This run uses the ASAP7 PDK with modified .lib files. The gates' delay, capacitance and power values were changed, so the results differ from those of the original ASAP7. The other PDK files (.lef, .gds, wire RC) are unchanged.

`src/rtl/writeback_stage.sv`:
```
// writeback_stage
//   Last pipeline stage and the producing end of the register-file write port.
//   It accepts retiring instructions from MEM and waits for data memory on loads.
//   It selects the result source and drives a registered one-cycle write pulse.
//
//   Handshake: an instruction transfers on a rising clk edge where both
//   mem_valid and mem_ready are 1. mem_ready depends only on the FSM state,
//   so it never depends on mem_valid in the same cycle.
//
//   Optional feature: define WB_FWD_EN to add fwd_valid/fwd_reg/fwd_data. These
//   are registered copies of the write committed on the previous cycle.
//
// Ports
//   clk, rst_n        clock, asynchronous active-low reset
//   mem_valid/ready   MEM -> WB handshake (ready = state is IDLE)
//   mem_reg_write     instruction writes a register
//   mem_mem_to_reg    result comes from data memory (load)
//   mem_link          result is the return address (has priority over load)
//   mem_rd            destination register
//   mem_alu_result    ALU result
//   mem_pc_plus4      return address
//   dmem_rvalid/rdata load response
//   reg_write         register-file write enable, registered one-cycle pulse
//   write_reg         register-file write index, held while reg_write is 0
//   write_data        register-file write data, held while reg_write is 0
//   load_err          one-cycle pulse when a load times out
//   state_dbg         current FSM state (0 = IDLE, 1 = LOAD_WAIT)
//   fwd_valid/reg/data  (WB_FWD_EN only) previous cycle's committed write
module writeback_stage #(
  parameter int DATA_W       = 32,
  parameter int ADDR_W       = 5,
  parameter int LOAD_TIMEOUT = 15
) (
  input  logic              clk,
  input  logic              rst_n,
  input  logic              mem_valid,
  output logic              mem_ready,
  input  logic              mem_reg_write,
  input  logic              mem_mem_to_reg,
  input  logic              mem_link,
  input  logic [ADDR_W-1:0] mem_rd,
  input  logic [DATA_W-1:0] mem_alu_result,
  input  logic [DATA_W-1:0] mem_pc_plus4,
  input  logic              dmem_rvalid,
  input  logic [DATA_W-1:0] dmem_rdata,
  output logic              reg_write,
  output logic [ADDR_W-1:0] write_reg,
  output logic [DATA_W-1:0] write_data,
  output logic              load_err,
`ifdef WB_FWD_EN
  output logic              fwd_valid,
  output logic [ADDR_W-1:0] fwd_reg,
  output logic [DATA_W-1:0] fwd_data,
`endif
  output logic [0:0]        state_dbg
);

  localparam int CNT_W = (LOAD_TIMEOUT < 2) ? 1 : $clog2(LOAD_TIMEOUT + 1);

  typedef enum logic [0:0] {
    IDLE      = 1'b0,
    LOAD_WAIT = 1'b1
  } state_t;

  state_t              state;
  logic [CNT_W-1:0]    cnt;
  logic [ADDR_W-1:0]   pend_rd;
  logic                pend_we;
  logic                we;
  logic                is_load;

  // r0 is hard-wired: the instruction is consumed but never writes.
  assign we        = mem_reg_write && (mem_rd != '0);
  // Link takes priority over load, so a linking instruction never waits.
  assign is_load   = mem_mem_to_reg && !mem_link;
  assign mem_ready = (state == IDLE);
  assign state_dbg = state;

  always_ff @(posedge clk or negedge rst_n) begin
    if (!rst_n) begin
      state      <= IDLE;
      cnt        <= '0;
      pend_rd    <= '0;
      pend_we    <= 1'b0;
      reg_write  <= 1'b0;
      write_reg  <= '0;
      write_data <= '0;
      load_err   <= 1'b0;
    end else begin
      // Both outputs are pulses. They are cleared by default every cycle.
      reg_write <= 1'b0;
      load_err  <= 1'b0;
      case (state)
        IDLE: begin
          if (mem_valid) begin
            if (is_load) begin
              state   <= LOAD_WAIT;
              cnt     <= '0;
              pend_rd <= mem_rd;
              pend_we <= we;
            end else if (we) begin
              reg_write  <= 1'b1;
              write_reg  <= mem_rd;
              write_data <= mem_link ? mem_pc_plus4 : mem_alu_result;
            end
          end
        end
        LOAD_WAIT: begin
          if (dmem_rvalid) begin
            state <= IDLE;
            if (pend_we) begin
              reg_write  <= 1'b1;
              write_reg  <= pend_rd;
              write_data <= dmem_rdata;
            end
          end else if (32'(cnt) == LOAD_TIMEOUT - 1) begin
            // Last allowed waiting cycle has passed: abandon the load.
            state    <= IDLE;
            load_err <= 1'b1;
          end else begin
            cnt <= cnt + CNT_W'(1);
          end
        end
        default: state <= IDLE;
      endcase
    end
  end

`ifdef WB_FWD_EN
  always_ff @(posedge clk or negedge rst_n) begin
    if (!rst_n) begin
      fwd_valid <= 1'b0;
      fwd_reg   <= '0;
      fwd_data  <= '0;
    end else begin
      fwd_valid <= reg_write;
      if (reg_write) begin
        fwd_reg  <= write_reg;
        fwd_data <= write_data;
      end
    end
  end
`endif

endmodule

```
`config.mk`:
```
export PLATFORM = asap7
export DESIGN_NAME = writeback_stage
export DESIGN_NICKNAME = d
export VERILOG_FILES = /design/src/rtl/writeback_stage.sv
export SDC_FILE = /design/constraint.sdc
export NUM_CORES = 1
export LEC_CHECK = 0
export BUFFER_PORTS_ARGS = -buffer_cell BUFx4_ASAP7_75t_R
export CORE_MARGIN = 1.5
export CORE_UTILIZATION = 30
export CORNER = TC
export DETAILED_ROUTE_END_ITERATION = 6
export PLACE_DENSITY = 0.64
export SETUP_SLACK_MARGIN = 15.0
export SYNTH_ARGS = -nofsm -noshare
export SYNTH_HDL_FRONTEND = slang
export SYNTH_SLANG_ARGS = --single-unit
export TC_NLDM_LIB_FILES = /design/modified/asap7sc7p5t_AO_RVT_TT_nldm_211120.lib /design/modified/asap7sc7p5t_INVBUF_RVT_TT_nldm_220122.lib /design/modified/asap7sc7p5t_OA_RVT_TT_nldm_211120.lib /design/modified/asap7sc7p5t_SIMPLE_RVT_TT_nldm_211120.lib /design/modified/asap7sc7p5t_SEQ_RVT_TT_nldm_220123.lib
```
`constraint.sdc`:
```
# times in ps, capacitances in fF
create_clock -name clk -period 550 [get_ports clk]
set_input_delay 82.5 -clock clk [delete_from_list [all_inputs] [get_ports clk]]
set_output_delay 82.5 -clock clk [all_outputs]
set_load 10 [all_outputs]
```
`asap7_excerpts/config.mk`:
```
# Excerpt of asap7/config.mk
# A value set with ?= is a default, which the design's own settings replace.
export DONT_USE_CELLS          = *x1p*_ASAP7* *xp*_ASAP7*
export DONT_USE_CELLS          += SDF* ICG*
export MIN_ROUTING_LAYER       ?= M2
export MIN_CLK_ROUTING_LAYER   ?= M4
export MAX_ROUTING_LAYER       ?= M7
```
`asap7_excerpts/tech.lef`:
```
# Excerpt of asap7/lef/asap7_tech_1x_201209.lef
LAYER M2
  TYPE ROUTING ;
  DIRECTION HORIZONTAL ;
  WIDTH 0.018 ;
  PITCH 0.045 0.036 ;
END M2
LAYER M3
  TYPE ROUTING ;
  DIRECTION VERTICAL ;
  PITCH 0.036 ;
  WIDTH 0.018 ;
END M3
LAYER M4
  TYPE ROUTING ;
  DIRECTION HORIZONTAL ;
  PITCH 0.048 ;
  WIDTH 0.024 ;
END M4
LAYER M5
  TYPE ROUTING ;
  DIRECTION VERTICAL ;
  PITCH 0.048 ;
  WIDTH 0.024 ;
END M5
LAYER M6
  TYPE ROUTING ;
  DIRECTION HORIZONTAL ;
  PITCH 0.064 ;
  WIDTH 0.032 ;
END M6
LAYER M7
  TYPE ROUTING ;
  DIRECTION VERTICAL ;
  PITCH 0.064 ;
  WIDTH 0.032 ;
  TYPE ROUTING ;
  DIRECTION VERTICAL ;
END M7
# Excerpt of asap7/lef/asap7sc7p5t_28_R_1x_220121a.lef
SITE asap7sc7p5t
  CLASS CORE ;
  SIZE 0.054 BY 0.270 ;
END asap7sc7p5t
```
`asap7_excerpts/setRC.tcl`:
```
# Excerpt of asap7/setRC.tcl
# kohm/um and fF/um, for estimates until the routed wires are extracted.
set_layer_rc -layer M2 -resistance 4.62311E-02 -capacitance 1.84542E-01
set_layer_rc -layer M3 -resistance 3.63251E-02 -capacitance 1.53955E-01
set_layer_rc -layer M4 -resistance 2.03083E-02 -capacitance 1.89434E-01
set_layer_rc -layer M5 -resistance 1.93005E-02 -capacitance 1.71593E-01
set_layer_rc -layer M6 -resistance 1.18619E-02 -capacitance 1.76146E-01
set_layer_rc -layer M7 -resistance 1.25311E-02 -capacitance 1.47030E-01
set_wire_rc -signal -resistance 3.23151E-02 -capacitance 1.73323E-01
set_wire_rc -clock -resistance 5.13971E-02 -capacitance 1.44549E-01
```
`asap7_excerpts/modified/cells.lib`:
```
/* modified .lib: these are not the original PDK's values */
/* Excerpt of the modified library that the flow read. It holds, for a selection of cell families,
   the type with the most total area after synthesis of run 1. Some cells of the worst setup path
   after layout of run 1 are included. Some of that path's arcs have their delay table, with only
   the index points near the path's slews and loads. Of an arc's conditions, only those that set its
   delay on the path are kept. Further tables are examples, with their first few index points only.
   Units and nominal conditions, the same in each file, are given once. Everything else is left out.
   */
/* /design/modified/asap7sc7p5t_AO_RVT_TT_nldm_211120.lib (modified) */
library (asap7sc7p5t_AO_RVT_TT_nldm_211120) {
  delay_model : table_lookup;
  capacitive_load_unit (1,ff);
  leakage_power_unit : "1pW";
  time_unit : "1ps";
  voltage_unit : "1V";
  input_threshold_pct_fall : 50;
  input_threshold_pct_rise : 50;
  nom_voltage : 0.7;
  output_threshold_pct_fall : 50;
  output_threshold_pct_rise : 50;
  slew_lower_threshold_pct_fall : 10;
  slew_lower_threshold_pct_rise : 10;
  slew_upper_threshold_pct_fall : 90;
  slew_upper_threshold_pct_rise : 90;
  lu_table_template (delay_template_7x7_x1) {
    variable_1 : input_net_transition;
    variable_2 : total_output_net_capacitance;
  }
  power_lut_template (power_template_7x7_x1) {
    variable_1 : input_transition_time;
    variable_2 : total_output_net_capacitance;
  }
  cell (AO21x1_ASAP7_75t_R) {
    area : 0.08748;
    leakage_power () {
      value : 126.186;
    }
    pin (Y) {
      direction : output;
      function : "(A1 * A2) + (B)";
      internal_power () {
        related_pin : "B";
        when : "(!A1 * !A2)";
        rise_power (power_template_7x7_x1) {
          index_1 ("5, 10");
          index_2 ("0.72, 1.44, 2.88");
          values ( \
            "0.12634, 0.131408, 0.135556", \
            "0.12114, 0.125921, 0.130223" \
          );
        }
      }
    }
    pin (A1) {
      direction : input;
      capacitance : 0.539344;
    }
    pin (A2) {
      direction : input;
      capacitance : 0.552919;
    }
    pin (B) {
      direction : input;
      capacitance : 0.553615;
    }
  }
  cell (AO21x2_ASAP7_75t_R) {
    area : 0.10206;
    pin (Y) {
      direction : output;
      function : "(A1 * A2) + (B)";
      timing () {
        related_pin : "B";
        timing_sense : positive_unate;
        timing_type : combinational;
        when : "(!A1 * A2)";
        cell_fall (delay_template_7x7_x1) {
          index_1 ("5, 10, 20");
          index_2 ("5.76, 11.52, 23.04");
          values ( \
            "41.8758, 54.0749, 77.111", \
            "43.3964, 55.5993, 78.6384", \
            "46.526, 58.728, 81.7739" \
          );
        }
      }
    }
    pin (A1) {
      direction : input;
      capacitance : 0.539649;
    }
    pin (A2) {
      direction : input;
      capacitance : 0.554646;
    }
    pin (B) {
      direction : input;
      capacitance : 0.555273;
    }
  }
}
/* /design/modified/asap7sc7p5t_INVBUF_RVT_TT_nldm_220122.lib (modified) */
library (asap7sc7p5t_INVBUF_RVT_TT_nldm_211120) {
  lu_table_template (delay_template_7x7_x1) {
    variable_1 : input_net_transition;
    variable_2 : total_output_net_capacitance;
  }
  cell (BUFx2_ASAP7_75t_R) {
    area : 0.0729;
    leakage_power () {
      value : 141.883;
    }
    pin (Y) {
      direction : output;
      function : "A";
    }
    pin (A) {
      direction : input;
      capacitance : 0.598392;
    }
  }
  cell (BUFx3_ASAP7_75t_R) {
    area : 0.08748;
    pin (Y) {
      direction : output;
      function : "A";
      timing () {
        related_pin : "A";
        timing_sense : positive_unate;
        timing_type : combinational;
        cell_rise (delay_template_7x7_x1) {
          index_1 ("40, 80, 160, 320");
          index_2 ("2.88, 5.76, 11.52, 23.04");
          values ( \
            "44.0683, 50.7573, 63.158, 87.2586", \
            "55.3552, 62.1062, 74.5164, 98.6619", \
            "70.372, 77.5018, 89.9401, 114.003", \
            "89.4743, 97.4632, 110.283, 134.181" \
          );
        }
      }
    }
    pin (A) {
      direction : input;
      capacitance : 0.705141;
    }
  }
  cell (INVx1_ASAP7_75t_R) {
    area : 0.04374;
    leakage_power () {
      value : 49.624;
    }
    pin (Y) {
      direction : output;
      function : "!A";
      timing () {
        related_pin : "A";
        timing_sense : negative_unate;
        timing_type : combinational;
        cell_rise (delay_template_7x7_x1) {
          index_1 ("5, 10, 20");
          index_2 ("0.72, 1.44");
          values ( \
            "11.3968, 16.2381", \
            "14.3539, 19.1662", \
            "19.1288, 25.1932" \
          );
        }
      }
    }
    pin (A) {
      direction : input;
      capacitance : 0.657124;
    }
  }
}
/* /design/modified/asap7sc7p5t_OA_RVT_TT_nldm_211120.lib (modified) */
library (asap7sc7p5t_OA_RVT_TT_nldm_211120) {
  lu_table_template (delay_template_7x7_x1) {
    variable_1 : input_net_transition;
    variable_2 : total_output_net_capacitance;
  }
  cell (OA211x2_ASAP7_75t_R) {
    area : 0.11664;
    leakage_power () {
      value : 98.2365;
    }
    pin (Y) {
      direction : output;
      function : "(A1 * B * C) + (A2 * B * C)";
    }
    pin (A1) {
      direction : input;
      capacitance : 0.517378;
    }
    pin (A2) {
      direction : input;
      capacitance : 0.547922;
    }
    pin (B) {
      direction : input;
      capacitance : 0.417441;
    }
    pin (C) {
      direction : input;
      capacitance : 0.428721;
    }
  }
  cell (OAI21x1_ASAP7_75t_R) {
    area : 0.11664;
    pin (Y) {
      direction : output;
      function : "(!A1 * !A2) + (!B)";
      timing () {
        related_pin : "A1";
        timing_sense : negative_unate;
        timing_type : combinational;
        cell_rise (delay_template_7x7_x1) {
          index_1 ("80, 160");
          index_2 ("1.44, 2.88");
          values ( \
            "44.1809, 57.1362", \
            "58.6713, 75.9307" \
          );
        }
      }
    }
    pin (A1) {
      direction : input;
      capacitance : 1.17914;
    }
    pin (A2) {
      direction : input;
      capacitance : 1.00965;
    }
    pin (B) {
      direction : input;
      capacitance : 1.32573;
    }
  }
}
/* /design/modified/asap7sc7p5t_SIMPLE_RVT_TT_nldm_211120.lib (modified) */
library (asap7sc7p5t_SIMPLE_RVT_TT_nldm_211120) {
  lu_table_template (delay_template_7x7_x1) {
    variable_1 : input_net_transition;
    variable_2 : total_output_net_capacitance;
  }
  power_lut_template (power_template_7x7_x1) {
    variable_1 : input_transition_time;
    variable_2 : total_output_net_capacitance;
  }
  cell (AND2x2_ASAP7_75t_R) {
    area : 0.08748;
    leakage_power () {
      value : 112.34;
    }
    pin (Y) {
      direction : output;
      function : "(A * B)";
      timing () {
        related_pin : "A";
        timing_sense : positive_unate;
        timing_type : combinational;
        cell_rise (delay_template_7x7_x1) {
          index_1 ("5, 10");
          index_2 ("1.44, 2.88, 5.76");
          values ( \
            "29.04, 34.3949, 43.6986", \
            "30.8502, 36.189, 45.5285" \
          );
        }
      }
      internal_power () {
        related_pin : "B";
        rise_power (power_template_7x7_x1) {
          index_1 ("5, 10");
          index_2 ("1.44, 2.88, 5.76");
          values ( \
            "0.248638, 0.259894, 0.27142", \
            "0.243835, 0.254968, 0.266758" \
          );
        }
      }
    }
    pin (A) {
      direction : input;
      capacitance : 0.468826;
    }
    pin (B) {
      direction : input;
      capacitance : 0.510532;
    }
  }
  cell (NAND2x1_ASAP7_75t_R) {
    area : 0.08748;
    leakage_power () {
      value : 54.7413;
    }
    pin (Y) {
      direction : output;
      function : "(!A) + (!B)";
      timing () {
        related_pin : "A";
        timing_sense : negative_unate;
        timing_type : combinational;
        cell_fall (delay_template_7x7_x1) {
          index_1 ("20, 40");
          index_2 ("0.72, 1.44");
          values ( \
            "12.6577, 15.6377", \
            "15.7347, 19.4078" \
          );
        }
      }
    }
    pin (A) {
      direction : input;
      capacitance : 0.891165;
    }
    pin (B) {
      direction : input;
      capacitance : 0.891298;
    }
  }
  cell (NOR2x1_ASAP7_75t_R) {
    area : 0.08748;
    leakage_power () {
      value : 54.1614;
    }
    pin (Y) {
      direction : output;
      function : "(!A * !B)";
      timing () {
        related_pin : "A";
        timing_sense : negative_unate;
        timing_type : combinational;
        cell_rise (delay_template_7x7_x1) {
          index_1 ("5, 10");
          index_2 ("0.72, 1.44, 2.88");
          values ( \
            "11.8701, 15.4584, 22.5274", \
            "13.7931, 17.4097, 24.5155" \
          );
        }
      }
    }
    pin (A) {
      direction : input;
      capacitance : 0.841142;
    }
    pin (B) {
      direction : input;
      capacitance : 0.854431;
    }
  }
  cell (OR2x2_ASAP7_75t_R) {
    area : 0.08748;
    leakage_power () {
      value : 84.1042;
    }
    pin (Y) {
      direction : output;
      function : "(A) + (B)";
      timing () {
        related_pin : "A";
        timing_sense : positive_unate;
        timing_type : combinational;
        cell_rise (delay_template_7x7_x1) {
          index_1 ("5, 10");
          index_2 ("1.44, 2.88");
          values ( \
            "21.8674, 25.8548", \
            "23.9525, 27.9587" \
          );
        }
      }
    }
    pin (A) {
      direction : input;
      capacitance : 0.450978;
    }
    pin (B) {
      direction : input;
      capacitance : 0.46348;
    }
  }
  cell (TIEHIx1_ASAP7_75t_R) {
    area : 0.04374;
    leakage_power () {
      value : 0.534868;
    }
    pin (H) {
      direction : output;
      function : "1";
    }
  }
}
/* /design/modified/asap7sc7p5t_SEQ_RVT_TT_nldm_220123.lib (modified) */
library (asap7sc7p5t_SEQ_RVT_TT_nldm_220123) {
  lu_table_template (delay_template_7x7) {
    variable_1 : input_net_transition;
    variable_2 : total_output_net_capacitance;
  }
  power_lut_template (passive_power_template_7x1) {
    variable_1 : input_transition_time;
  }
  cell (DFFASRHQNx1_ASAP7_75t_R) {
    area : 0.37908;
    leakage_power () {
      value : 173.133;
    }
    pin (QN) {
      direction : output;
      function : "IQN";
      timing () {
        related_pin : "CLK";
        timing_sense : non_unate;
        timing_type : rising_edge;
        cell_rise (delay_template_7x7) {
          index_1 ("40, 80, 160");
          index_2 ("2.88, 5.76");
          values ( \
            "128.636, 152.618", \
            "142.07, 166.052", \
            "160.318, 184.304" \
          );
        }
      }
    }
    pin (CLK) {
      direction : input;
      capacitance : 0.462899;
      internal_power () {
        when : "(!D * !RESETN * !SETN * !QN)";
        rise_power (passive_power_template_7x1) {
          index_1 ("5, 10, 20");
          values ( \
            "0.38984, 0.385598, 0.378473" \
          );
        }
      }
    }
    pin (D) {
      direction : input;
      capacitance : 0.561679;
    }
    pin (RESETN) {
      direction : input;
      capacitance : 0.73979;
    }
    pin (SETN) {
      direction : input;
      capacitance : 1.07945;
    }
    ff (IQN,IQNN) {
      clear : "!SETN";
      clocked_on : "CLK";
      next_state : "!D";
      preset : "!RESETN";
    }
  }
}
```
# results with the modified .lib
# [After elaboration in Yosys (flattened, before gate mapping)]
# Index checks and enable logic that the tools add are counted.
[word_totals] reg_bits=50 latchBits=0 ramBits=0 mem_bits_ro=0 input_bits=108 output_inout_bits=41 elab_cells=58 n_memories=0
[op_classes] addsub=1 n_mul=0 div=0 n_lt_le_gt_ge=0 n_eq_ne=9 shifts=0 mux=32 n_bitwise=1 reduce_logical=7
[op_table] operator="32-bit two-way mux" count=6
[op_table] operator="32-bit one-hot mux with 2 select lines" count=1
[op_table] operator="5-bit two-way mux" count=5
[op_table] operator="4-bit two-way mux" count=4
[op_table] operator="1-bit two-way mux" count=12
[op_table] operator="2-bit != test (second input constant)" count=5
[op_table] operator="5-bit one-hot mux with 2 select lines" count=1
[op_table] operator="4-bit one-hot mux with 2 select lines" count=1
[op_table] operator="2-bit by 1-bit != test with 1-bit output (second input constant)" count=3
[op_table] operator="5-bit AND reduction" count=1
[op_table] operator="5-bit nonzero test" count=1
[op_table] operator="4-bit by 1-bit adder with 4-bit output (second input constant)" count=1
[op_table] operator="4-bit == test (second input constant)" count=1
[op_table] operator="1-bit one-hot mux with 2 select lines" count=2
[op_table] operator="4-bit AND reduction" count=1
[op_table] operator="3-bit AND reduction" count=1
[op_table] operator="1-bit logical AND" count=2
[op_table] operator="1-bit zero test" count=1
[op_table] operator="1-bit inverter" count=1

# [Depth between registers and ports, before layout]
# Gate-level depths: netlist of run 1.
[depth] ltp_word=6 ltp_mapped=7 depth_no_buf=4

# [Worst setup path before layout of run 1]
# Ideal clock, no wire load.
[synth_timing] kind="reg2reg" startpoint="register state (netlist: state_dbg)" endpoint="register write_reg[0]" setup_time_ps=46.6 arrival_ps=442.2 required_ps=503.4 setup_slack_ps=61.2 stages_incl_launch_ff=7 n_path_buf=3 period_less_slack_ps=488.8 path_cell_list="DFFASRHQNx1 -> BUFx6f -> OR3x2 -> BUFx6f -> BUFx6f -> OA211x2 -> AOI21x1"
[synth_between] elab_chain_len=3 elab_cells_between_ends=8 cone_classes="eq/ne (5); mux (1); bitwise (1); reduce/logical (1)"
[synth_lines] element="from (decl)" line_no="65" text="state_t state;"
[synth_lines] element="from (signal assigned)" line_no="81" text="state <= IDLE;"
[synth_lines] element="from (signal assigned)" line_no="97" text="state <= LOAD_WAIT;"
[synth_lines] element="from (signal assigned)" line_no="110" text="state <= IDLE;"
[synth_lines] element="1-bit inverter (no line)"
[synth_lines] element="2-bit != test (no line) or 2-bit by 1-bit != test with 1-bit output (tied branches)"
[synth_lines] element="5-bit AND reduction (no line)"
[synth_lines] element="to (signal assigned)" line_no="103" text="write_reg <= mem_rd;"
[synth_lines] element="to (signal assigned)" line_no="113" text="write_reg <= pend_rd;"
[synth_lines] element="to (decl)" line_no="47" text="output logic [ADDR_W-1:0] write_reg,"
# Parallel ways exist; a longest one is shown, timed or not.
# A chain may end at the register's enable or synchronous reset.

# [Worst setup path after layout of run 1]
[layout_timing] startpoint="register state (netlist: state_dbg)" endpoint="register write_data[5]"
[layout_between] elab_chain_len=3 elab_cells_between_ends=8 cone_classes="eq/ne (5); mux (1); bitwise (1); reduce/logical (1)"
[layout_lines] element="1-bit inverter (no line)"
[layout_lines] element="2-bit != test (no line) or 2-bit by 1-bit != test with 1-bit output (tied branches)"
[layout_lines] element="5-bit AND reduction (no line)"
[layout_lines] element="to (signal assigned)" line_no="104" text="write_data <= mem_link ? mem_pc_plus4 : mem_alu_result;"
[layout_lines] element="to (signal assigned)" line_no="114" text="write_data <= dmem_rdata;"
[layout_lines] element="to (decl)" line_no="48" text="output logic [DATA_W-1:0] write_data,"
# Parallel ways exist; a longest one is shown, timed or not.

# [The excerpt's cells in the synthesized netlist of run 1]
[synth_cell_usage] cell_type="DFFASRHQNx1" count=50 total_area_um2=18.954
[synth_cell_usage] cell_type="AO21x1" count=78 total_area_um2=6.823
[synth_cell_usage] cell_type="AND2x2" count=65 total_area_um2=5.686
[synth_cell_usage] cell_type="OA211x2" count=37 total_area_um2=4.316
[synth_cell_usage] cell_type="AO21x2" count=26 total_area_um2=2.654
[synth_cell_usage] cell_type="INVx1" count=43 total_area_um2=1.881
[synth_cell_usage] cell_type="BUFx2" count=17 total_area_um2=1.239
[synth_cell_usage] cell_type="NAND2x1" count=10 total_area_um2=0.875
[synth_cell_usage] cell_type="NOR2x1" count=5 total_area_um2=0.437
[synth_cell_usage] cell_type="OAI21x1" count=3 total_area_um2=0.350
[synth_cell_usage] cell_type="BUFx3" count=3 total_area_um2=0.262
[synth_cell_usage] cell_type="OR2x2" count=3 total_area_um2=0.262
[synth_cell_usage] cell_type="TIEHIx1" count=1 total_area_um2=0.044
[synth_cell_usage] cell_type="types not in the excerpt (16)" count=40 total_area_um2=4.782
[synth_cell_usage] cell_type="all cells" count=381 total_area_um2=48.566

# [Worst setup path after layout of run 1, arc by arc]
# With extracted wires. A load is pins plus wire; the timer also models wire resistance, so a delay can differ from the table's value at that load.
[layout_path_start] kind="reg2reg" launch_clk_at_ps=96.2
[layout_path_arcs] cell_type="DFFASRHQNx1" pins="CLK to QN" edge_in_out="rise to rise" input_wire_delay_ps=0.0 input_transition_ps=40.8 fanout=4 load_cap_fF=3.83 arc_delay_ps=136.6
[layout_path_arcs] cell_type="BUFx3" pins="A to Y" edge_in_out="rise to rise" input_wire_delay_ps=0.5 input_transition_ps=82.6 fanout=6 load_cap_fF=4.60 arc_delay_ps=59.7
[layout_path_arcs] cell_type="NAND2x1" pins="A to Y" edge_in_out="rise to fall" input_wire_delay_ps=0.4 input_transition_ps=31.4 fanout=2 load_cap_fF=1.28 arc_delay_ps=17.0
[layout_path_arcs] cell_type="AO21x2" pins="B to Y" edge_in_out="fall to fall" input_wire_delay_ps=0.1 input_transition_ps=16.8 fanout=24 load_cap_fF=18.11 arc_delay_ps=68.2
[layout_path_arcs] cell_type="OAI21x1" pins="A1 to Y" edge_in_out="fall to rise" input_wire_delay_ps=2.3 input_transition_ps=87.7 fanout=2 load_cap_fF=1.46 arc_delay_ps=45.8
[layout_path_arcs] cell_type="BUFx3" pins="A to Y" edge_in_out="rise to rise" input_wire_delay_ps=0.0 input_transition_ps=52.4 fanout=24 load_cap_fF=17.74 arc_delay_ps=75.9
[layout_path_arcs] cell_type="AO21x2" pins="A1 to Y" edge_in_out="rise to rise" input_wire_delay_ps=8.6 input_transition_ps=98.8 fanout=1 load_cap_fF=0.88 arc_delay_ps=40.5
[layout_capture] arrival_ps=551.7 required_ps=621.0 setup_slack_ps=69.3

# results with the modified .lib
==> results of run 1 <==
[worst max-delay path, stage by stage (launching register included)]
cell,delay [ps]
DFFASRHQNx1,137
BUFx3,60
NAND2x1,17
AO21x2,68
OAI21x1,46
BUFx3,76
AO21x2,41
[report_power, final]
part | switching [W] | leakage, nW | internal [W]
logic | 0.000155 | 41.0 | 0.000138
registers | 0.0000139 | 5.06 | 0.000190
clock network | 0.0000340 | 1.26 | 0.0000341
total | 0.000202 | 47.3 | 0.000362
[cells by family after synthesis]
logic type,share of synthesized area [%]
AOI/OAI and AO/OA,33.20
buffers and inverters,11.08
DFF,39.03
other,0.09006
and+or+nand+nor,16.60
[cell usage in the layout (no fill, tap or decap), drive strengths merged, types with 3 or more instances in the layout]
| cell type | Yosys | routed |
|---|---|---|
| AND2 | 65 | 65 |
| AO21 | 104 | 104 |
| AOI21 | 6 | 6 |
| BUF | 34 | 168 |
| DFFASRHQN | 50 | 50 |
| INV | 45 | 45 |
| NAND2 | 10 | 10 |
| NOR2 | 5 | 5 |
| OA21 | 6 | 6 |
| OA211 | 37 | 37 |
| OAI21 | 3 | 3 |
| OR2 | 3 | 3 |
| OR3 | 3 | 3 |
| TIEHI | 1 | 50 |
[through the flow]
step	setup WS, ps	hold WS, ps
2_1_floorplan	61.23	46.52
6_report	69.29	11.39
4_1_cts	15.29	1.008
5_1_grt	51.61	6.028
3_3_place_gp	79.75	96.59
3_5_place_dp	74.28	96.76
[per-layer routing]
layer  track usage, %  vias to the layer above  part of all wire, %
M1                  -                     1592                    -
M2              13.76                     2175                   36
M3              12.76                      260                   45
M4              2.163                      107                  9.2
M5              3.885                        0                  9.9
M6                  0                        0                    0
M7                  0                        -                    0
[layout make-up]
cell class                      instances  area (um^2)  share of cell area [%]
Multi-Input combinational cell        251        24.19                   36.03
Sequential cell                        50        18.95                   28.24
Timing Repair Buffer                  160        16.14                   24.04
Tap cell                               92        2.683                   3.997
Tie cell                               50        2.187                   3.258
Inverter                               45        2.012                   2.997
Clock buffer                            8       0.9623                   1.434
[final timing paths]
path                                           from                    endpoint  slack (ps)
worst max-delay path            state_dbg$_DFF_PN0_   write_data[5]$_DFFE_PN0P_          69
worst min-delay path                      mem_rd[0]      pend_rd[0]$_DFFE_PN0P_          11
worst max register to register  state_dbg$_DFF_PN0_   write_data[5]$_DFFE_PN0P_          69
worst min register to register  pend_we$_DFFE_PN0P_         pend_we$_DFFE_PN0P_          94
max in group asynchronous                     rst_n  write_data[12]$_DFFE_PN0P_         472
min in group asynchronous                     rst_n  write_data[21]$_DFFE_PN0P_          27
[what timing repair did]
| action | in CTS | in global routing |
|---|---|---|
| setup buffers | 0 | 2 |
| setup endpoints to repair | 0 | 1 |
| hold endpoints to repair | 0 | 2 |
| hold buffers | 0 | 1 |
| gates resized for setup | 0 | 0 |
==> qor.csv, run 1 <==
metric,value,unit
status,"complete, no violations",
gr-total-overflow,0,
synth_area_leader_cell,DFFASRHQNx1,
netlist_instances,381,
diodes,0,
row_count,46,
drtPass1Iterations,3,
nFillCells,829,
yosys-top-cells-area,"DFFASRHQNx1, AO21x1, AND2x2",
drtIter0Drc,89,
ir_worst_vdd,1727,uV
root_buffer,BUFx4,
h-tree-depth,2,
crit_arrival,552,ps
vias_per_cell,6.302,
setup_viol,0,
drive_gt1_share,54.79,%
numCtsBuffers,5,
grt_pass1_wl,2097,um
drv_cap,0,
hold_path_class,in -> reg,
dp_cells,645,
route.detailed.drc,0,
gp_congestion,0.5461,
fin_cells,656,
io_pins,149,
drt-m2-wl,487,um
largest_reg_flops,32,
critPathCaptureType,flip-flop,
cts_tree,done,
period_minus_slack,480.7,ps
worstSkewPairLatency,97,ps
syn2layout_area_growth,38.22,%
period_share,87.40,%
max_freq,2.080,GHz
ys_seq_elements,50,
placed_cell_area,65.92,um^2
holdPathStages,2,
die_x,15.72,um
ant_nets,0,
tns,0,ps
crit_fanout,24,
first_global_vias,4058,
synth_most_common_cell,AO21x1,
crit_type,reg -> reg,
final_cell_area,67.13,um^2
max-clock-path-buffers,2,
dpl.hpwl,1049,um
syn_area,48.57,um^2
slew_viol_final,0,
leakagePower,47.28,nW
synth_top_area_share,39.03,%
ys_top_cells_by_count,"AO21x1, AND2x2, DFFASRHQNx1",
core-area,157.6,um^2
synth_flop_cell,DFFASRHQNx1,
routed-via-count,4134,
clkTransAtPathRegs,43,ps
start_util,30.81,%
worst_pin_slew,189.2,ps
routed_wl,1358,um
rr_worst_depth,6,
io_buffers,148,
die_y,15.72,um
avgSynthCellArea,0.1275,um^2
synth.distinct_cells,29,
final_util,42.59,%
fin_worst_skew,6.281,ps
ys_async_sr_fraction,100.0,%
crit_required,621,ps
nNetsFinal,671,
globalRouteTotalUtil,6.632,%
cts_sinks,50,
ys_seq_area_share,39.03,%
die_area,247.2,um^2
dr_wl_m3,609,um
p_per_area,8408,nW/um^2
grt_max_degree,51,
start_kind,flip-flop,
finalPower,0.0005644,W
rsz0062_at_grt,no,
wl_m4,125,um
max_slew_margin,40.88,%
ys_warn_count,1,
hold_viol,0,
wl_per_cell,2.070,um
No activity file was read; power rests on OpenSTA's default activity.
==> run 2, diff against run 1 <==
--- a/config.mk
+++ b/config.mk
@@ -5,11 +5,12 @@
 export SDC_FILE = /design/constraint.sdc
 export NUM_CORES = 1
 export LEC_CHECK = 0
-export BUFFER_PORTS_ARGS = -buffer_cell BUFx4_ASAP7_75t_R
+export BUFFER_PORTS_ARGS = -buffer_cell BUFx2_ASAP7_75t_R
 export CORE_MARGIN = 1.5
 export CORE_UTILIZATION = 30
 export CORNER = TC
 export DETAILED_ROUTE_END_ITERATION = 6
+export GPL_ROUTABILITY_DRIVEN = 0
 export PLACE_DENSITY = 0.64
 export SETUP_SLACK_MARGIN = 15.0
 export SYNTH_ARGS = -nofsm -noshare
==> constraint.sdc (replaced) <==
# times in ps, capacitances in fF
create_clock -name clk -period 454 [get_ports clk]
set_input_delay 68.1 -clock clk [delete_from_list [all_inputs] [get_ports clk]]
set_output_delay 68.1 -clock clk [all_outputs]
set_load 10 [all_outputs]
# results with the modified .lib
==> run 2 against run 1 <==
Clock skew decreased by 0.83 ps. Hold slack got worse by 4.4 ps. Non-clock buffer count increased by 10. Critical endpoint is now mem_ready. Highest routed layer unchanged.
==> qor.csv, run 2 (synthesis gave the netlist of run 1 again) <==
metric,value,unit,change
setup_viol,0,,unchanged
drtPass1Iterations,2,,-1
finalPower,0.0006585,W,+17%
cts_tree,done,,
cts_sinks,50,,unchanged
drv_cap,0,,unchanged
first_global_vias,3952,,-2.6%
leakagePower,41.10,nW,-13%
reg2reg_slack,33,ps,-36 ps
drtIter0Drc,91,,+2.2%
period_share,92.99,%,
worst_r2r_startpoint,state_dbg$_DFF_PN0_,,
r2r_end,write_data[24]$_DFFE_PN0P_,,
slowest_delay,127,ps,-10 ps
grt_pass1_wl,2025,um,-3.4%
rr_worst_depth,5,,-1
ir_worst_vdd,2101,uV,+22%
status,"complete, no violations",,
die_area,247.2,um^2,unchanged
nNetsFinal,681,,+1.5%
ant_nets,0,,unchanged
max_freq,2.369,GHz,
nFillCells,843,,+1.7%
slew_viol_final,0,,unchanged
period_minus_slack,422.2,ps,
rsz0062_at_grt,no,,
drt-m2-wl,478,um,-1.8%
path_cells,"BUFx3, BUFx3",,
tns,0,ps,unchanged
crit_arrival,354,ps,-198 ps
drive_gt1_share,55.57,%,+0.79 points
io_pins,149,,unchanged
fin_cells,666,,+1.5%
path_common_cell,BUFx3,,
grt_max_degree,51,,unchanged
startpoint,state_dbg$_DFF_PN0_,,
start_util,30.81,%,unchanged
hold_path_class,in -> async,,
p_per_area,10290,nW/um^2,+22%
critPathCaptureType,output port,,
start_kind,flip-flop,,
die_x,15.72,um,unchanged
final_common_cell,BUFx2,,
globalRouteTotalUtil,6.309,%,-0.32 points
route.detailed.drc,0,,unchanged
largest_reg_flops,32,,unchanged
worstSkewPairLatency,96,ps,about the same
row_count,46,,unchanged
gr-total-overflow,0,,unchanged
dr_wl_m3,589,um,-3.3%
syn2layout_area_growth,31.79,%,
root_buffer,BUFx4,,
max_slew_margin,23.26,%,-18 points
io_buffers,148,,unchanged
numCtsBuffers,5,,unchanged
vias_per_cell,6.183,,-1.9%
worst_pin_slew,245.6,ps,+56.40 ps
hold_viol,0,,unchanged
crit_type,reg -> out,,
max-clock-path-buffers,2,,unchanged
worst-path-buf-inv,2,,unchanged
routed_wl,1305,um,-3.9%
crit_family,buffers and inverters,,
wl_m4,165,um,+32%
h-tree-depth,2,,unchanged
clkTransAtPathRegs,43,ps,about the same
slowest_stage,DFFASRHQNx1,,
crit_required,386,ps,-235 ps
mostFrequentLayoutCells,"BUFx2, AO21x1, AND2x2, DFFASRHQNx1, TIEHIx1",,
wl_per_cell,1.959,um,-5.3%
core-area,157.6,um^2,unchanged
fin_worst_skew,5.455,ps,-0.8262 ps
dp_cells,651,,+0.93%
diodes,0,,unchanged
crit_fanout,10,,-58%
dpl.hpwl,1016,um,-3.1%
fin_hold_ws,7.021,ps,-4.369 ps
die_y,15.72,um,unchanged
routed-via-count,4118,,-0.39%
run 2: cell count changes in the layout (fill, tap and decap cells not counted), sizes merged:
cell  change
BUF      +10
run 2: worst reg2reg max path, delay by kind of cell, from the launching register on:
kind / cells / stage delay [ps]
AOI/OAI and AO/OA: 2 / 85
buffers and inverters: 2 / 117
DFF: 1 / 127
and+or+nand+nor: 1 / 71
run 2: worst max path at each step:
stage / cells after the start / end / slack [ps]
finish: 2 / mem_ready / 32
detailed placement: 4 / write_data[29]$_DFFE_PN0P_ / 36
floorplan: 6 / write_reg[0]$_DFFE_PN0P_ / -35
global route: 5 / write_data[28]$_DFFE_PN0P_ / 17
CTS: 2 / mem_ready / 19
global placement: 4 / write_data[27]$_DFFE_PN0P_ / 43
run 2: cell type report:
| class | count | area, um^2 | area share [%] |
|---|---|---|---|
| clock buffer | 8 | 0.9623 | 1.503 |
| inverter | 45 | 2.012 | 3.144 |
| multi-input combinational | 251 | 24.19 | 37.79 |
| sequential | 50 | 18.95 | 29.61 |
| tap | 92 | 2.683 | 4.191 |
| tie | 50 | 2.187 | 3.417 |
| timing repair buffer | 170 | 13.02 | 20.34 |
run 2: where the power goes:
group	total (W)	internal, W	switching (W)
sequential	0.000247	0.000230	0.0000171
combinational	0.000329	0.000142	0.000187
clock	0.0000828	0.0000413	0.0000415
run 2: per-layer routing:
layer,track usage [%],part of all wire (%),vias to the layer above
M1,-,-,1612
M2,13.47,37,2152
M3,12.09,45,279
M4,2.926,13,75
M5,2.453,5.5,0
M6,0,0,0
M7,0,0,-
run 2: what timing repair did:
| item | in CTS | in global routing |
|---|---|---|
| setup buffers | 2 | 0 |
| resized for setup | 1 | 5 |
| hold buffers | 5 | 0 |
| endpoints found under the setup margin | 2 | 22 |
| endpoints found under the hold margin | 6 | 0 |
run 2: per-stage QoR:
step / util, % / setup slack (ps) / cell area, um^2
5_1_grt: 40.61 / 17.30 / 64.01
4_1_cts: 40.53 / 19.46 / 63.88
2_1_floorplan: - / -34.77 / 51.16
3_5_place_dp: 39.57 / 36.13 / 62.36
6_report: 40.61 / 31.83 / 64.01
3_3_place_gp: 39.57 / 42.75 / 62.36
==> run 3, diff against run 2 <==
--- a/config.mk
+++ b/config.mk
@@ -9,6 +9,7 @@
 export CORE_MARGIN = 1.5
 export CORE_UTILIZATION = 30
 export CORNER = TC
+export CTS_BUF_LIST = BUFx16f_ASAP7_75t_R
 export DETAILED_ROUTE_END_ITERATION = 6
 export GPL_ROUTABILITY_DRIVEN = 0
 export PLACE_DENSITY = 0.64
# results with the modified .lib
==> run 3 against run 2 <==
Power is 7.6% higher. Count of clock-buffer cells in the layout is 3 lower. Maximum frequency is 0.39% higher. Final cell count is 0.75% lower. Sequential power hardly changed. Via count is 0.34% lower. Die area stayed put. Combinational power hardly changed. Flip-flop and latch count stayed put. Design area is 0.43% higher. Largest cell class unchanged.
==> qor.csv, run 3 (synthesis gave the netlist of run 1 again) <==
metric,value,unit,change
hold_path_class,in -> reg,,
internal_power,0.0004549,W,+10%
hold_buffers,0,,-5
crit_family,flip-flops,,
io_pins,149,,unchanged
worstSkewPairLatency,68,ps,-28 ps
die_y,15.72,um,unchanged
crit_type,reg -> reg,,
max_slew_margin,23.94,%,+0.68 points
multi_input_area,24.19,um^2,unchanged
post-place-ws,36.13,ps,unchanged
worst_pin_slew,243.4,ps,-2.182 ps
row_count,46,,unchanged
fin_worst_skew,3.650,ps,-1.805 ps
rsz0062_at_grt,no,,
p_switching,0.0002537,W,+3.2%
mostFrequentLayoutCells,"BUFx2, AO21x1, AND2x2, DFFASRHQNx1, TIEHIx1",,
routed-via-count,4104,,-0.34%
crit_required,494,ps,+108 ps
largest_reg_flops,32,,unchanged
cts_sinks,50,,unchanged
die_x,15.72,um,unchanged
dpl.hpwl,1016,um,unchanged
cts_tree,done,,
crit_arrival,461,ps,+107 ps
path_common_cell,AO21x2,,
crit_fanout,32,,+22
seqCellArea,18.95,um^2,unchanged
drtIter0Drc,92,,+1.1%
root_buffer,BUFx16f,,
finalWorstSetupSlack,33.47,ps,+1.643 ps
nNetsFinal,676,,-0.73%
critPathCaptureType,flip-flop,,
gr-total-overflow,0,,unchanged
max_freq,2.378,GHz,+0.39%
die_area,247.2,um^2,unchanged
final_common_cell,BUFx2,,
slew_viol_final,0,,unchanged
status,"complete, no violations",,
grt_max_degree,51,,unchanged
drive_gt1_share,54.83,%,-0.74 points
routed_wl,1296,um,-0.69%
rr_worst_depth,6,,+1
swShare,35.80,%,-1.5 points
cts_resized,0,,-1
leakagePower,41.81,nW,+1.7%
period_share,92.63,%,-0.36 points
nFillCells,842,,-0.12%
hold_viol,0,,unchanged
p_per_area,11020,nW/um^2,+7.1%
combinationalPowerShare,46.2,%,-3.7 points
grt_pass1_wl,2013,um,-0.59%
max-clock-path-buffers,2,,unchanged
cp.depth,6,,+4
worst-path-buf-inv,2,,unchanged
final_util,40.79,%,+0.18 points
path_cells,"BUFx3, NAND2x1, AO21x2, OAI21x1, BUFx6f, AO21x2",,
h-tree-depth,2,,unchanged
ant_nets,0,,unchanged
p_clk_share,18.7,%,+6.1 points
start_util,30.81,%,unchanged
holdPathStages,2,,
setup_viol,0,,unchanged
start_kind,flip-flop,,
first_global_vias,3904,,-1.2%
diodes,0,,unchanged
slowest_stage,DFFASRHQNx1,,
clkTransAtPathRegs,18,ps,-25 ps
numCtsBuffers,5,,unchanged
p_seq_share,35.2,%,-2.3 points
core-area,157.6,um^2,unchanged
wl_per_cell,1.961,um,about the same
route.detailed.drc,0,,unchanged
drv_cap,0,,unchanged
io_buffers,148,,unchanged
drtPass1Iterations,4,,+2
ir_worst_vdd,3339,uV,+59%
syn2layout_area_growth,32.36,%,
vias_per_cell,6.209,,+0.41%
globalRouteTotalUtil,6.289,%,-0.020 points
period_minus_slack,420.5,ps,-1.643 ps
slowest_delay,130,ps,+3 ps
## run 3: layout make-up
type,count,share of cell area (%)
inverters,45,3.130
repair buffers,165,19.46
flip-flops and latches,50,29.49
tie cells,50,3.402
clock inverters,3,0.2268
clock buffers,5,2.495
multi-input cells,251,37.63
well taps,92,4.173
## run 3: worst paths after layout
check	endpoint	slack (ps)	startpoint
min in group asynchronous	write_data[6]$_DFFE_PN0P_	40	rst_n
worst min register to register	pend_we$_DFFE_PN0P_	94	pend_we$_DFFE_PN0P_
worst max register to register	write_data[24]$_DFFE_PN0P_	33	state_dbg$_DFF_PN0_
worst min-delay path	pend_rd[4]$_DFFE_PN0P_	30	mem_rd[4]
worst max-delay path	write_data[24]$_DFFE_PN0P_	33	state_dbg$_DFF_PN0_
max in group asynchronous	write_reg[2]$_DFFE_PN0P_	344	rst_n
## run 3: stage by stage
| stage | power (W) | instances | cell area (um^2) | setup TNS (ps) | hold slack [ps] |
|---|---|---|---|---|---|
| 3_3_place_gp | 0.0005797 | 651 | 62.36 | 0 | 95.11 |
| 5_1_grt | 0.0007282 | 661 | 64.28 | 0 | 25.98 |
| 2_1_floorplan | 0.0005199 | 430 | 51.16 | -603.7 | 32.12 |
| 4_1_cts | 0.0007126 | 659 | 64.11 | 0 | 26.02 |
| 3_5_place_dp | 0.0005821 | 651 | 62.36 | 0 | 94.17 |
| 6_report | 0.0007087 | 661 | 64.28 | 0 | 30.02 |
## run 3: routing by layer
layer,global-route usage [%],routed length [um],vias to the layer above
M3,11.92,582,284
M6,0,0,0
M1,-,-,1602
M7,0,0,-
M2,13.56,464,2146
M4,2.958,175,72
M5,2.436,73,0
## run 3: repair_timing
item / in CTS / in global routing
setup buffers: 0 / 2
hold endpoints to repair: 0 / 0
endpoints found under the setup margin: 0 / 2
## run 3: power groups by stage
| stage | clock network, W | logic [W] | registers, W |
|---|---|---|---|
| 6_report | 0.000132 | 0.000327 | 0.000249 |
| 5_1_grt | 0.000137 | 0.000340 | 0.000251 |
| 2_1_floorplan | 0 | 0.000268 | 0.000252 |
| 4_1_cts | 0.000134 | 0.000329 | 0.000250 |
| 3_5_place_dp | 0 | 0.000328 | 0.000254 |
| 3_3_place_gp | 0 | 0.000327 | 0.000253 |
## run 3: worst register-to-register path, stage delays in order, from the launching register on
cell and delay (ps):
DFFASRHQNx1 130, BUFx3 55, NAND2x1 15, AO21x2 47
OAI21x1 35, BUFx6f 60, AO21x2 51
